--- src/rtl/char_addr_gen_pkg.sv ---
// Shared constants for the character address generator.
package char_addr_gen_pkg;

  // Text grid after reset
  localparam int DEF_ROWS_C = 128;
  localparam int DEF_COLS_C = 160;

  // Glyph cell is 8x8 pixels unless overridden
  localparam int CELL_W_LOG2_C = 3;
  localparam int CELL_H_LOG2_C = 3;

  // vsync_in is active-high unless overridden
  localparam int VSYNC_POL_C = 1;

endpackage

--- src/rtl/char_mult_add.sv ---
// Registered a*b + c used to form row*columns + column.
module char_mult_add #(
  parameter int DIM_W  = 8,
  parameter int ADDR_W = 16
) (
  input  logic              CLK_108MHz,
  input  logic              reset,
  input  logic [DIM_W-1:0]  a,
  input  logic [DIM_W-1:0]  b,
  input  logic [DIM_W-1:0]  c,
  output logic [ADDR_W-1:0] y
);

  // Wide enough for the exact product plus addend, and never narrower than the result.
  localparam int FULL_W = 2 * DIM_W + 1;
  localparam int SUM_W  = (FULL_W > ADDR_W) ? FULL_W : ADDR_W;

  logic [SUM_W-1:0] a_ext;
  logic [SUM_W-1:0] b_ext;
  logic [SUM_W-1:0] c_ext;

  assign a_ext = SUM_W'(a);
  assign b_ext = SUM_W'(b);
  assign c_ext = SUM_W'(c);

  // Multiply-add at full width, keep the low ADDR_W bits.
  always_ff @(posedge CLK_108MHz) begin
    if (reset) begin
      y <= '0;
    end else begin
      y <= ADDR_W'(a_ext * b_ext + c_ext);
    end
  end

endmodule

--- src/rtl/char_addr_gen.sv ---
// Pixel counters -> character-RAM address, with scroll, blanking and blinking cursor.
module char_addr_gen
  import char_addr_gen_pkg::*;
#(
  parameter int CTR_W       = 11,
  parameter int CELL_W_LOG2 = CELL_W_LOG2_C,
  parameter int CELL_H_LOG2 = CELL_H_LOG2_C,
  parameter int DIM_W       = 8,
  parameter int ADDR_W      = 16,
  parameter int VSYNC_POL   = VSYNC_POL_C,
  parameter int BLINK_LOG2  = 5,
  parameter int DEF_ROWS    = DEF_ROWS_C,
  parameter int DEF_COLS    = DEF_COLS_C
) (
  input  logic                   CLK_108MHz,
  input  logic                   reset,
  input  logic [CTR_W-1:0]       hctr_in,
  input  logic [CTR_W-1:0]       vctr_in,
  input  logic                   hsync_in,
  input  logic                   vsync_in,
  input  logic                   de_in,
  input  logic [DIM_W-1:0]       max_rows,
  input  logic [DIM_W-1:0]       max_columns,
  input  logic [DIM_W-1:0]       scroll_row,
  input  logic [DIM_W-1:0]       cursor_row,
  input  logic [DIM_W-1:0]       cursor_col,
  input  logic                   cursor_en,
  input  logic                   blink_en,
  output logic [CELL_W_LOG2-1:0] hctr_out,
  output logic [CELL_H_LOG2-1:0] vctr_out,
  output logic                   hsync_out,
  output logic                   vsync_out,
  output logic                   de_out,
  output logic [ADDR_W-1:0]      address_out,
  output logic                   blank_out,
  output logic                   cursor_out
);

  localparam logic VS_ACT = (VSYNC_POL != 0);

  // Scrolled row folded back into [0, rows); valid because row < rows and scroll < rows.
  function automatic logic [DIM_W-1:0] wrap_row(input logic [DIM_W-1:0] row,
                                               input logic [DIM_W-1:0] scroll,
                                               input logic [DIM_W-1:0] rows);
    logic [DIM_W:0] sum;
    sum = {1'b0, row} + {1'b0, scroll};
    if (sum >= {1'b0, rows}) begin
      sum = sum - {1'b0, rows};
    end
    return sum[DIM_W-1:0];
  endfunction

  // A scroll offset outside the grid falls back to the top row.
  function automatic logic [DIM_W-1:0] clamp_scroll(input logic [DIM_W-1:0] scroll,
                                                   input logic [DIM_W-1:0] rows);
    return (scroll >= rows) ? '0 : scroll;
  endfunction

  logic                  vsync_q;
  logic                  vsync_start;
  logic [DIM_W-1:0]      rows_sh;
  logic [DIM_W-1:0]      cols_sh;
  logic [DIM_W-1:0]      scroll_sh;
  logic [DIM_W-1:0]      cur_row_sh;
  logic [DIM_W-1:0]      cur_col_sh;
  logic                  cur_en_sh;
  logic                  blink_en_sh;
  logic [BLINK_LOG2:0]   frame_cnt;

  assign vsync_start = (vsync_in == VS_ACT) && (vsync_q != VS_ACT);

  // Frame-synchronous shadow registers and blink frame counter.
  always_ff @(posedge CLK_108MHz) begin
    if (reset) begin
      vsync_q     <= ~VS_ACT;
      rows_sh     <= DIM_W'(DEF_ROWS);
      cols_sh     <= DIM_W'(DEF_COLS);
      scroll_sh   <= '0;
      cur_row_sh  <= '0;
      cur_col_sh  <= '0;
      cur_en_sh   <= 1'b0;
      blink_en_sh <= 1'b0;
      frame_cnt   <= '0;
    end else begin
      vsync_q <= vsync_in;
      if (vsync_start) begin
        rows_sh     <= max_rows;
        cols_sh     <= max_columns;
        scroll_sh   <= clamp_scroll(scroll_row, max_rows);
        cur_row_sh  <= cursor_row;
        cur_col_sh  <= cursor_col;
        cur_en_sh   <= cursor_en;
        blink_en_sh <= blink_en;
        frame_cnt   <= frame_cnt + {{BLINK_LOG2{1'b0}}, 1'b1};
      end
    end
  end

  // ---- stage 0: cell coordinates from the raw counters ----
  logic [DIM_W-1:0] col_p0;
  logic [DIM_W-1:0] row_p0;
  logic [DIM_W-1:0] wrow_p0;
  logic             blank_p0;
  logic             cur_p0;

  assign col_p0   = DIM_W'(hctr_in[CTR_W-1:CELL_W_LOG2]);
  assign row_p0   = DIM_W'(vctr_in[CTR_W-1:CELL_H_LOG2]);
  assign wrow_p0  = wrap_row(row_p0, scroll_sh, rows_sh);
  assign blank_p0 = (row_p0 >= rows_sh) || (col_p0 >= cols_sh);
  assign cur_p0   = cur_en_sh && (row_p0 == cur_row_sh) && (col_p0 == cur_col_sh) &&
                    (!blink_en_sh || frame_cnt[BLINK_LOG2]);

  // ---- stage 1: registered cell state; blanked cells feed zero operands ----
  logic [CELL_W_LOG2-1:0] hpix_p1;
  logic [CELL_H_LOG2-1:0] vpix_p1;
  logic                   hsync_p1;
  logic                   vsync_p1;
  logic                   vld_p1;
  logic                   blank_p1;
  logic                   cur_p1;
  logic [DIM_W-1:0]       mul_a_p1;
  logic [DIM_W-1:0]       mul_b_p1;
  logic [DIM_W-1:0]       mul_c_p1;

  // First pipeline stage: cell lookup results and pass-through signals.
  always_ff @(posedge CLK_108MHz) begin
    if (reset) begin
      hpix_p1  <= '0;
      vpix_p1  <= '0;
      hsync_p1 <= 1'b0;
      vsync_p1 <= 1'b0;
      vld_p1   <= 1'b0;
      blank_p1 <= 1'b0;
      cur_p1   <= 1'b0;
      mul_a_p1 <= '0;
      mul_b_p1 <= '0;
      mul_c_p1 <= '0;
    end else begin
      hpix_p1  <= hctr_in[CELL_W_LOG2-1:0];
      vpix_p1  <= vctr_in[CELL_H_LOG2-1:0];
      hsync_p1 <= hsync_in;
      vsync_p1 <= vsync_in;
      vld_p1   <= de_in;
      blank_p1 <= blank_p0;
      cur_p1   <= cur_p0;
      mul_a_p1 <= blank_p0 ? '0 : wrow_p0;
      mul_b_p1 <= blank_p0 ? '0 : cols_sh;
      mul_c_p1 <= blank_p0 ? '0 : col_p0;
    end
  end

  // ---- stage 2: address multiply-add and final output registers ----
  char_mult_add #(
    .DIM_W  (DIM_W),
    .ADDR_W (ADDR_W)
  ) u_mult_add (
    .CLK_108MHz (CLK_108MHz),
    .reset      (reset),
    .a          (mul_a_p1),
    .b          (mul_b_p1),
    .c          (mul_c_p1),
    .y          (address_out)
  );

  // Second pipeline stage for everything except the address.
  always_ff @(posedge CLK_108MHz) begin
    if (reset) begin
      hctr_out   <= '0;
      vctr_out   <= '0;
      hsync_out  <= 1'b0;
      vsync_out  <= 1'b0;
      de_out     <= 1'b0;
      blank_out  <= 1'b0;
      cursor_out <= 1'b0;
    end else begin
      hctr_out   <= hpix_p1;
      vctr_out   <= vpix_p1;
      hsync_out  <= hsync_p1;
      vsync_out  <= vsync_p1;
      de_out     <= vld_p1;
      blank_out  <= blank_p1;
      cursor_out <= cur_p1 && !blank_p1;
    end
  end

endmodule

--- config.mk ---
export PLATFORM = ihp-sg13g2
export DESIGN_NAME = char_addr_gen
export DESIGN_NICKNAME = d
export VERILOG_FILES = /design/src/rtl/char_addr_gen_pkg.sv /design/src/rtl/char_mult_add.sv /design/src/rtl/char_addr_gen.sv
export SDC_FILE = /design/constraint.sdc
export NUM_CORES = 1
export LEC_CHECK = 0
export BUFFER_PORTS_ARGS = -buffer_cell sg13g2_buf_4
export CAP_MARGIN = 20
export CORE_MARGIN = 17
export CORE_UTILIZATION = 55
export CTS_BUF_LIST = sg13g2_buf_4 sg13g2_buf_8 sg13g2_buf_16
export DETAILED_ROUTE_END_ITERATION = 10
export PLACE_DENSITY = 0.77
export SLEW_MARGIN = 5
export SYNTH_ARGS = -nofsm -noshare
export SYNTH_HDL_FRONTEND = slang
export SYNTH_SLANG_ARGS = --single-unit
--- constraint.sdc ---
create_clock -name CLK_108MHz -period 2.7 [get_ports CLK_108MHz]
set_input_delay 0 -clock CLK_108MHz [delete_from_list [all_inputs] [get_ports CLK_108MHz]]
set_output_delay 0 -clock CLK_108MHz [all_outputs]
set_load 0.02 [all_outputs]
# After elaboration in Yosys (flattened, before gate mapping)
# Cells that the tools add are included.
# Widths: inputs -> output; s select.
# word_totals
regBits	110
inputBits	69
out_inout_bits	27
elab_cells	50
# classes
n_addsub	4
mul	1
order_cmp	4
eq_ne	2
muxes	2
bitwise_logic	1
n_reduce_logical	10
# ops
operator	count
$ge 8x8->1	3
$add 16x8->16	1
$eq 8x8->1	2
$mul 8x8->16	1
$mux 8	2
$add 8x8->9	1
$ge 9x8->1	1
$sub 8x8->8	1
$add 6x1->6 const B	1
$logic_and 1x1->1	5
$logic_not 1->1	2
$logic_or 1x1->1	2
$reduce_or 2->1	1
$not 1->1	1

# Logic depth before layout (Yosys ltp)
# Gate-level depths: netlist (run 1).
# depth
depth_word	4
depth_mapped	19
depth_no_buf	15

# Cells and area by module
# A second synthesis (run 1) with hierarchy kept.
# unflattened
hier_cells	1111
hier_area_um2	15446.9
# by_module_without_submodules
mod	n_inst	cells_per_inst	area_each_um2	seq_area_each_um2
char_addr_gen	1	529	8761.1	4604.9
char_mult_add	1	582	6685.8	783.8

# Worst setup path before layout (run 1)
# Ideal clock, no wire load.
# synth_timing
kind	register to register
startpoint	reg mul_b_p1[1]
endpoint	reg u_mult_add.y[10]
setup_ns	0.122
arrival_time_ns	2.392
t_required_ns	2.578
path_slack_ns	0.186
stages_incl_launch_ff	19
n_path_buf	4
period_less_slack_ns	2.514
cell_sequence	dfrbpq_1 -> buf_8 -> buf_8 -> buf_4 -> nand2b_1 -> a221oi_1 -> xor2_1 -> nand3_1 -> a221oi_1 -> or4_1 -> nand3_1 -> a221oi_1 -> nor3_2 -> o21ai_1 -> buf_1 -> a21oi_1 -> nand2b_1 -> nor4_1 -> mux2_1
# synth_via
elab_chain_len	2
# synth_rtl
element	line_no	rtl
start, declared	char_addr_gen.sv:122	logic [DIM_W-1:0] mul_b_p1;
start signal, assigned	char_addr_gen.sv:147	mul_b_p1 <= blank_p0 ? '0 : cols_sh;
$mul 8x8->16	char_mult_add.sv:31	y <= ADDR_W'(a_ext * b_ext + c_ext);
$add 16x8->16	char_mult_add.sv:31	
end signal, assigned	char_mult_add.sv:31	
end, declared	char_mult_add.sv:11	output logic [ADDR_W-1:0] y
# Every way passes these cells.
# A chain may end at the register's enable or synchronous reset.

# Final worst setup path (run 1)
# layout_timing
startpoint	reg mul_a_p1[2]
endpoint	reg u_mult_add.y[10]
# layout_via
elab_chain_len	2
# layout_rtl
element	line_no	rtl
start, declared	char_addr_gen.sv:121	logic [DIM_W-1:0] mul_a_p1;
start signal, assigned	char_addr_gen.sv:146	mul_a_p1 <= blank_p0 ? '0 : wrow_p0;
$mul 8x8->16	char_mult_add.sv:31	
$add 16x8->16	char_mult_add.sv:31	
# Every way passes these cells.

==> results of run 1 <==
-- how the worst min path moves through the flow --
stage	start	endpoint	cells after the start
6_report	vctr_in[3]	mul_a_p1[0]	4
5_1_grt	vctr_in[3]	mul_a_p1[0]	4
4_1_cts	vctr_in[3]	mul_a_p1[0]	4
3_5_place_dp	vctr_in[2]	vpix_p1[2]	2
3_3_place_gp	vctr_in[0]	vpix_p1[0]	2
2_1_floorplan	hctr_in[3]	mul_c_p1[0]	1
-- cells in the final DEF (no fill, tap or decap), drive strengths merged --
master         n
a22oi         27
or3            5
tiehi        110
nand3         22
nand4         12
nor2         106
a21oi         85
nor2b         41
mux2          10
o21ai         74
nand2        190
nand2b        28
xnor2        101
or2           25
xor2          59
dfrbpq       110
inv           39
dlygate4sd3   64
a221oi        23
buf          294
nor3          23
nand3b         5
and4           6
and2          41
or4            3
and3           4
nor4          12
a21o          13
-- cells by family (layout without fill, tap and decap cells) --
group / count (synthesis) / after routing
xor gates and xnor gates: 160 / 160
AOI/OAI and AO/OA: 222 / 222
muxes: 10 / 10
DFF: 110 / 110
other: 1 / 110
buffers and inverters: 118 / 397
and+or+nand+nor: 523 / 523
-- where the power goes --
part | total [µW] | internal (µW) | switching, µW
combinational | 504 | 247 | 256
sequential | 2330 | 2290 | 40.1
clock | 1360 | 889 | 473
-- sequential cells by signal, indices dropped and copies added (netlist names), 3 cells and up --
name and count:
mul_a_p1 8, cur_row_sh 8, vpix_p1 3, vctr_out 3, cur_col_sh 8, mul_c_p1 8
cols_sh 8, mul_b_p1 8, u_mult_add.y 16, hpix_p1 3, hctr_out 3, frame_cnt 6
rows_sh 8, scroll_sh 8
-- tightest hold or removal path: cells and delay by family --
family / cells / cell delay [ps]
xor+xnor: 2 / 180
buf+inv: 1 / 80
simple gates: 1 / 30
-- cells in the mapped netlist (all sizes together) --
cell type	number	share of area (%)
and4	6	0.56
buf	81	5.8
nand4	12	0.83
or2	25	1.4
and3	4	0.32
o21ai	74	4.3
xor2	59	5.5
or3	5	0.41
a21oi	85	5.0
nand2	190	8.9
tiehi	1	0.046
xnor2	101	9.4
nor3	23	1.5
a221oi	23	2.1
nor2b	41	2.4
nor4	12	1.0
a21o	13	1.1
a22oi	27	1.9
and2	41	2.4
inv	37	1.3
nor2	106	4.9
nand2b	28	1.6
or4	3	0.28
dfrbpq	110	34
mux2	10	1.2
nand3	22	1.3
nand3b	5	0.41
-- area by class of cell --
class	instances	area (µm²)	share of cell area, %
multi-input cells	915	9310	45.7
tie cells	110	798	3.92
clock inverters	2	10.9	0.0535
flip-flops and latches	110	5410	26.6
repair buffers	341	3870	19.0
inverters	37	205	1.01
clock buffers	17	749	3.68
-- metal layers --
metal / GRT usage, % / share of wire (%) / up-vias / wire [µm]
Metal4: 0.238 / 5.9 / 2 / 1980
Metal3: 15.8 / 41 / 377 / 13700
Metal1: - / - / 4550 / -
Metal2: 28.6 / 53 / 3982 / 17900
Metal5: 0 / 0.0030 / - / 1
-- metrics by stage --
step / instances / hold slack, ps
2_1_floorplan: 1253 / 86.5
3_3_place_gp: 1398 / 155
3_5_place_dp: 1398 / 154
4_1_cts: 1493 / 4.19
5_1_grt: 1532 / 14.3
6_report: 1532 / 23.5
-- timing repair --
item / in CTS / in global routing
setup endpoints to repair: 4 / 14
gates resized for setup: 2 / 55
hold buffers: 64 / 0
hold endpoints to repair: 61 / 0
pin swaps: 5 / 63
setup buffers: 12 / 41
==> run metrics, run 1 <==
Die Wd between 200 and 250 µm; worst-case reg-to-reg path depth 17; fin crit period 2720 ps; via-per-instance ratio 5.82; Reg-to-Reg End u_mult_add.y[10]; full die area 41100 µm²; fillers between 1000 and 1500; peak supply drop 5.69 mV; hpwl dp 23000 µm; fraction of the mapped netlist area in simple logic gates 28.3%; critical path startpoint category flop; complex-gate fraction of the synthesized area 14.3%; post-synth cell types 36; Setup crit end u_mult_add.y[10]; Worst Max-Slew Pin Slew 325 ps; Reg-to-Reg Start mul_a_p1[2]; tap cell count 0; PwrDens 206 nW/µm²; Slew headroom 87.0%; Yosys reg bits 110; final wirelength roughly 34000 µm; setup slack, reg-to-reg -20 ps; Final nets 1601; htree depth 4; pre-CTS setup slack -22.8 ps; Antenna Nets Post-Route 0; CTS Root Cell buf_8; Worst Skew 4.69 ps; CP most frequent cell xnor2_1; critical path's largest stage delay 220 ps; fraction of layout cells with a size suffix above 1 12.7%; Die Ht 203 µm; Clk Latency, worst-skew pair 300 ps; wire per inst between 20 and 25 µm; CP required 2880 ps; CTS Buffer Depth 2; DRC 0; Final setup viols 3; vias in the first global route around 8500; status finished with violations; Initial Util 55.9%; failing checks max-fanout violations, negative setup slack; TritonCTS Buffers 17; DR iter-0 viols slightly below 600; placed cell area 18000 µm²; critical path depth in cells 17; Crit Path Class flop to flop; maximum clock rate 367 MHz; fin crit share 101%; Mean Syn Cell Area 13.7 µm²; Slew Limit Fails 0; register clock-pin slew on the reported worst setup and hold paths ~30 ps; Worst Hold Class input pin to flop; Worst path slowest cell dfrbpq_2; GRT Util Overall 10.8%; setup TNS after final layout -40.3 ps; max-fanout violation count 1; Final WS setup -24.0 ps; GRT overflow 0; Max-Cap Viols 0; hold violation total from the final report 0; cell family with most CP delay simple AND/OR/NAND/NOR gates; FP Rows 44; worst path cell trace nand2_2 > xnor2_1 > xnor2_1 > xnor2_1 > buf_2 > nor3_1 > nor4_2 > nor2b_2 > nand3_1 > a221oi_1 > buf_1 > nor3_2 > buf_1 > nor3_2 > mux2_1 > nor4_2 > mux2_1; final core utilization slightly above 70%; endpoint type of the worst setup path flop; number of diodes 0; IO buf count 95; CTS tree built; Detailed Routing Iterations Pass 1 5; post-synthesis mux area share around 1.2%; main combinational cell family by area after synthesis simple AND/OR/NAND/NOR gates; global-route wire length before repair around 53000 µm; Final GP Congestion approximately 0.55; Max FO, Critical Path 6; DR vias 8911; P_leak about 0.63 µW; largest net degree at the start of global routing 17; Total Power 4190 µW; synthesis-to-layout area growth 29.8%; Seq/Total Area, Yosys 34.4%; xor and xnor area share after synthesis around 15%; # IOs 96; launch point of the worst path mul_a_p1[2]; Synth Instances 1144; Yosys warning count 1; unrepaired setup endpoints after global routing yes; design area 20400 µm²; Mapped Area 15700 µm²; clock sinks 110; initial antenna violation count 0; core area around 28000 µm²; Critical Path AT 2910 ps; Worst Path Buf+Inv 3
(Power assumes the default switching activity.)
==> run 2: changes to the inputs <==
--- a/config.mk
+++ b/config.mk
@@ -12,6 +12,7 @@
 export CTS_BUF_LIST = sg13g2_buf_4 sg13g2_buf_8 sg13g2_buf_16
 export DETAILED_ROUTE_END_ITERATION = 10
 export PLACE_DENSITY = 0.77
+export RECOVER_POWER = 50
 export SLEW_MARGIN = 5
 export SYNTH_ARGS = -nofsm -noshare
 export SYNTH_HDL_FRONTEND = slang
==> run 2 against run 1 <==
Against the previous run: count of clock-buffer cells in the layout unchanged; design area down 0.96%; the flow still finishes with violations (max-fanout violations, negative setup slack); clock power about the same; largest cell class unchanged.
==> run metrics, run 2 (same netlist as run 1, synthesis figures left out) <==
status finished with violations (unchanged); failing checks max-fanout violations, negative setup slack (unchanged); Clk Latency, worst-skew pair 300 ps (about the same); Worst Max-Slew Pin Slew 323 ps (was 325 ps); DRC 0 (unchanged); Total Power 4190 µW (about the same); wire per inst 22.0 µm (was 21.9 µm); Biggest register u_mult_add.y (unchanged); tap cell count 0 (unchanged); fin crit share 101% (about the same); # IOs 96 (unchanged); Critical Path AT 2900 ps (was 2910 ps); worst-case reg-to-reg path depth 17 (unchanged); peak supply drop 5.70 mV (was 5.69 mV); CP required 2880 ps (about the same); Reg-to-Reg Start mul_a_p1[2] (unchanged); Slew Limit Fails 0 (unchanged); CTS tree built (unchanged); number of diodes 0 (unchanged); endpoint type of the worst setup path flop (unchanged); final hold slack 23.1 ps (was 23.5 ps); DR iter-0 viols 574 (was 584); CTS Root Cell buf_8 (unchanged); vias in the first global route 8463 (unchanged); Setup crit end u_mult_add.y[10] (unchanged); GRT overflow 0 (unchanged); Max FO, Critical Path 6 (unchanged); most common cell after layout, fill and taps aside nand2_1 (unchanged); critical path startpoint category flop (unchanged); CP most frequent cell xnor2_1 (unchanged); Crit Path Class flop to flop (unchanged); final wirelength 33700 µm (was 33500 µm); synthesis-to-layout area growth 28.6% (was 29.8%); via-per-instance ratio 5.83 (was 5.82); clock sinks 110 (unchanged); htree depth 4 (unchanged); DR vias 8925 (was 8911); Detailed Routing Iterations Pass 1 5 (unchanged); Metal2 Wirelength 18000 µm (was 17900 µm); worst path cell trace nand2_2 > xnor2_1 > xnor2_1 > xnor2_1 > buf_2 > nor3_1 > nor4_2 > nor2b_2 > nand3_1 > a221oi_1 > buf_1 > nor3_2 > buf_1 > nor3_2 > mux2_1 > nor4_2 > mux2_1 (unchanged); register clock-pin slew on the reported worst setup and hold paths 30 ps (about the same); Max-Cap Viols 0 (unchanged); critical path's largest stage delay 220 ps (about the same); setup TNS after final layout -18.3 ps (was -40.3 ps); GRT Util Overall 10.8% (unchanged); Final WS setup -18.3 ps (was -24.0 ps); CTS Buffer Depth 2 (unchanged); Reg-to-Reg End u_mult_add.y[10] (unchanged); Final GP Congestion 0.554 (unchanged); full die area 41100 µm² (unchanged); hpwl dp 23000 µm (unchanged); max reg flops 16 (unchanged); TritonCTS Buffers 17 (unchanged); initial antenna violation count 0 (unchanged); max-fanout violation count 1 (unchanged); largest net degree at the start of global routing 17 (unchanged); Metal4 WL 1900 µm (was 1980 µm); Final setup viols 1 (was 3); hold violation total from the final report 0 (unchanged); unrepaired setup endpoints after global routing yes (unchanged); setup slack, reg-to-reg -20 ps (about the same); PwrDens 208 nW/µm² (was 206 nW/µm²); maximum clock rate 368 MHz (was 367 MHz); IO buf count 95 (unchanged); Antenna Nets Post-Route 0 (unchanged); Worst path slowest cell dfrbpq_2 (unchanged); Worst Hold Class input pin to flop (unchanged); core area 28000 µm² (unchanged); fin crit period 2720 ps (about the same); Final nets 1601 (unchanged); global-route wire length before repair 53100 µm (unchanged); WL Metal3 13800 µm (was 13700 µm); Die Ht 203 µm (unchanged); FP Rows 44 (unchanged); Slew headroom 87.1% (was 87.0%); fraction of layout cells with a size suffix above 1 10.9% (was 12.7%); P_leak 0.638 µW (was 0.634 µW); launch point of the worst path mul_a_p1[2] (unchanged); Initial Util 55.9% (unchanged); Worst Skew 4.88 ps (was 4.69 ps); Die Wd 203 µm (unchanged); commonest cells after routing, fill and taps aside nand2_1, buf_1, tiehi (unchanged)
-- run 2: cell types whose count changed in the layout (fill, tap and decap cells not counted), sizes merged --
cell	before	now
buf	294	293
dlygate4sd2	0	1
-- run 2: worst min path at each step --
stage                     startpoint           to  slack, ps  cells after the start
after floorplan           hctr_in[3]  mul_c_p1[0]         90                      1
after global placement    vctr_in[0]   vpix_p1[0]        150                      2
after detailed placement  vctr_in[2]   vpix_p1[2]        150                      2
after CTS                 vctr_in[3]  mul_a_p1[0]          4                      4
after global routing      vctr_in[3]  mul_a_p1[0]         10                      4
final                     vctr_in[3]  mul_a_p1[0]         20                      4
-- run 2: what timing repair did --
item                                   4_1_cts  5_1_grt
hold buffers                                64        0
setup endpoints to repair                    4       14
endpoints found under the hold margin       61        0
pin swaps                                    5       63
setup buffers                               12       41
gates resized for setup                      2       55
-- run 2: routing by layer --
layer / track usage [%] / share of wire (%)
Metal2: 28.6 / 53
Metal3: 15.8 / 41
Metal4: 0.238 / 5.6
Metal5: 0 / 0
-- run 2: through the flow --
stage          cells  utilization, %  setup WS, ps  area, µm²
2_1_floorplan   1253               -           186      16500
3_3_place_gp    1398            64.1          40.1      18000
3_5_place_dp    1398            64.1         -22.8      18000
4_1_cts         1493            70.9          2.53      19900
5_1_grt         1532            71.9          -213      20200
6_report        1532            71.9         -18.3      20200
-- run 2: cell type report --
type / instances / area, µm²
tie: 110 / 798
clock inverter: 2 / 10.9
fill: 1253 / 7870
clock buffer: 17 / 749
timing repair buffer: 341 / 3670
inverter: 37 / 205
multi-input combinational: 915 / 9310
sequential: 110 / 5410
-- run 2: critical path, delay by kind of cell (launching register included) --
kind	cells	cell delay [ps]
and+or+nand+nor	8	890
xor gates and xnor gates	3	550
buffers and inverters	3	360
muxes	2	390
AOI/OAI and AO/OA	1	200
DFF	1	220
-- run 2: power by group --
group | switching (µW) | internal, µW
logic | 257 | 241
clock network | 473 | 889
registers | 39.8 | 2290
total | 770 | 3420
==> run 3: changes to the inputs <==
--- a/config.mk
+++ b/config.mk
@@ -11,7 +11,7 @@
 export CORE_UTILIZATION = 55
 export CTS_BUF_LIST = sg13g2_buf_4 sg13g2_buf_8 sg13g2_buf_16
 export DETAILED_ROUTE_END_ITERATION = 10
-export PLACE_DENSITY = 0.77
+export PLACE_DENSITY = 0.9
 export RECOVER_POWER = 50
 export SLEW_MARGIN = 5
 export SYNTH_ARGS = -nofsm -noshare
==> run 3 against run 2 <==
Against the previous run: the flow still finishes with violations (max-fanout violations, negative setup slack); sequential share of layout area is 0.069 points lower; design area is 0.32% higher; utilization grew 0.23 points; critical path depth is the same; clock skew is 9.1 ps higher; non-clock buffer count fell by 7; routed wire length rose by 19%; sequential cell count unchanged; critical endpoint is now u_mult_add.y[14].
==> run metrics, run 3 (same netlist as run 1, synthesis figures left out) <==
Detailed Routing Iterations Pass 1 5 (unchanged); Worst Path Buf+Inv 2 (was 3); Biggest register u_mult_add.y (unchanged); peak supply drop 4.62 mV (was 5.70 mV); fin crit share 101% (about the same); CTS Buffer Depth 2 (unchanged); IO buf count 95 (unchanged); wire per inst 26.2 µm (was 22.0 µm); Final WS setup -22.3 ps (was -18.3 ps); DR iter-0 viols 804 (was 574); synthesis-to-layout area growth 29.0% (was 28.6%); # IOs 96 (unchanged); final core utilization 72.2% (was 71.9%); Crit Path Class flop to flop (unchanged); Worst Hold Class input pin to flop (unchanged); setup TNS after final layout -22.3 ps (was -18.3 ps); cell family with most CP delay simple AND/OR/NAND/NOR gates (unchanged); initial antenna violation count 0 (unchanged); register clock-pin slew on the reported worst setup and hold paths 30 ps (about the same); GRT overflow 0 (unchanged); core area 28000 µm² (unchanged); HP Start vctr_in[3] (unchanged); worst-case reg-to-reg path depth 17 (unchanged); hold violation total from the final report 0 (unchanged); DR vias 9596 (was 8925); largest net degree at the start of global routing 17 (unchanged); Total Power 4250 µW (was 4190 µW); Final setup viols 1 (unchanged); vias in the first global route 8604 (was 8463); fin crit period 2720 ps (about the same); fraction of layout cells with a size suffix above 1 12.1% (was 10.9%); tap cell count 0 (unchanged); Metal4 WL 5030 µm (was 1900 µm); Worst path slowest cell or4_1 (was dfrbpq_2); P_leak 0.648 µW (was 0.638 µW); failing checks max-fanout violations, negative setup slack (unchanged); Die Ht 203 µm (unchanged); most common cell after layout, fill and taps aside nand2_1 (unchanged); Worst Max-Slew Pin Slew 409 ps (was 323 ps); Die Wd 203 µm (unchanged); GRT Util Overall 11.8% (was 10.8%); Final nets 1594 (was 1601); endpoint type of the worst setup path flop (unchanged); status finished with violations (unchanged); Critical Path AT 2900 ps (about the same); max reg flops 16 (unchanged); Initial Util 55.9% (unchanged); hpwl dp 23700 µm (was 23000 µm); Antenna Nets Post-Route 0 (unchanged); maximum clock rate 367 MHz (was 368 MHz); Slew headroom 83.7% (was 87.1%); critical path startpoint category flop (unchanged); CTS tree built (unchanged); TritonCTS Buffers 17 (unchanged); fillers 1214 (was 1253); clock sinks 110 (unchanged); critical path's largest stage delay 230 ps (was 220 ps); Metal2 Wirelength 19700 µm (was 18000 µm); commonest cells after routing, fill and taps aside nand2_1, buf_1, tiehi (unchanged); Final GP Congestion 0.565 (was 0.554); final wirelength 40000 µm (was 33700 µm); CTS Root Cell buf_8 (unchanged); DRC 0 (unchanged); via-per-instance ratio 6.29 (was 5.83); Clk Latency, worst-skew pair 310 ps (was 300 ps); global-route wire length before repair 57000 µm (was 53100 µm); multi-input logic area 9330 µm² (was 9310 µm²); max-fanout violation count 1 (unchanged); CP required 2880 ps (about the same); critical path depth in cells 17 (unchanged); dpl cells 1395 (was 1398); htree depth 4 (unchanged); PwrDens 210 nW/µm² (was 208 nW/µm²); Worst Skew 13.9 ps (was 4.88 ps); worst path cell trace nand2_2 > xnor2_1 > xnor2_1 > buf_1 > nor2_2 > and4_1 > or4_1 > nor4_2 > xor2_1 > a221oi_1 > or4_1 > a221oi_1 > buf_2 > nor3_1 > nor4_2 > or3_1 > a21oi_2 (was nand2_2 > xnor2_1 > xnor2_1 > xnor2_1 > buf_2 > nor3_1 > nor4_2 > nor2b_2 > nand3_1 > a221oi_1 > buf_1 > nor3_2 > buf_1 > nor3_2 > mux2_1 > nor4_2 > mux2_1); Post-Layout Cell Count 1525 (was 1532); FP Rows 44 (unchanged); full die area 41100 µm² (unchanged); Reg-to-Reg Start mul_b_p1[3] (was mul_a_p1[2]); WL Metal3 15300 µm (was 13800 µm); number of diodes 0 (unchanged); hold depth 4 (unchanged); unrepaired setup endpoints after global routing yes (unchanged); launch point of the worst path mul_b_p1[3] (was mul_a_p1[2]); Slew Limit Fails 0 (unchanged); Max FO, Critical Path 6 (unchanged); Max-Cap Viols 0 (unchanged); Reg area 5410 µm² (about the same)
run 3: cell count changes in the layout (fill, tap and decap cells not counted), moves of 3 or more:
cell           change
dlygate4sd3_1      -3
buf_1             -16
buf_8              +6
buf_2              +5
nand2_2            +6
nand2_1            -6
run 3: layer usage:
| layer | share of wire (%) | vias to the layer above | GRT usage (%) |
|---|---|---|---|
| Metal1 | - | 4536 | - |
| Metal2 | 49 | 4340 | 31.3 |
| Metal3 | 38 | 707 | 16.5 |
| Metal4 | 13 | 13 | 1.40 |
| Metal5 | 0.21 | - | 0 |
run 3: through the flow:
step | hold WS (ps) | instance area (µm²) | worst slack [ps]
2_1_floorplan | 86.5 | 16500 | 186
6_report | 24.7 | 20200 | -22.3
5_1_grt | 37.7 | 20200 | -197
4_1_cts | 3.10 | 19800 | 0.566
3_5_place_dp | 156 | 17900 | -78.2
3_3_place_gp | 154 | 17900 | 51.0
run 3: layout make-up:
type,instances,area share (%)
Inverter,37,1.01
Clock inverter,2,0.0538
Tie cell,110,3.95
Multi-Input combinational cell,915,46.2
Timing Repair Buffer,334,18.3
Sequential cell,110,26.8
Clock buffer,17,3.71
run 3: report_power, final:
part	switching (µW)	internal [µW]	total, µW
sequential	43.8	2290	2330
combinational	289	249	538
clock	492	890	1380
total	825	3430	4250
run 3: tightest hold or removal path, delay by kind of cell:
kind          cells  cell delay (ps)
xor+xnor          2              160
buf+inv           1               90
simple gates      1               40
run 3: repair_timing:
| item | CTS | global route |
|---|---|---|
| hold buffers | 61 | 0 |
| pin swaps | 12 | 74 |
| hold endpoints to repair | 60 | 0 |
| resized for setup | 0 | 77 |
| setup buffers | 8 | 42 |
| endpoints found under the setup margin | 4 | 14 |
run 3: worst paths after layout:
kind                                    endpoint  slack, ps
worst min-delay path                 mul_a_p1[0]         20
worst max-delay path            u_mult_add.y[14]        -20
worst min register to register        cursor_out        260
worst max register to register  u_mult_add.y[14]        -20
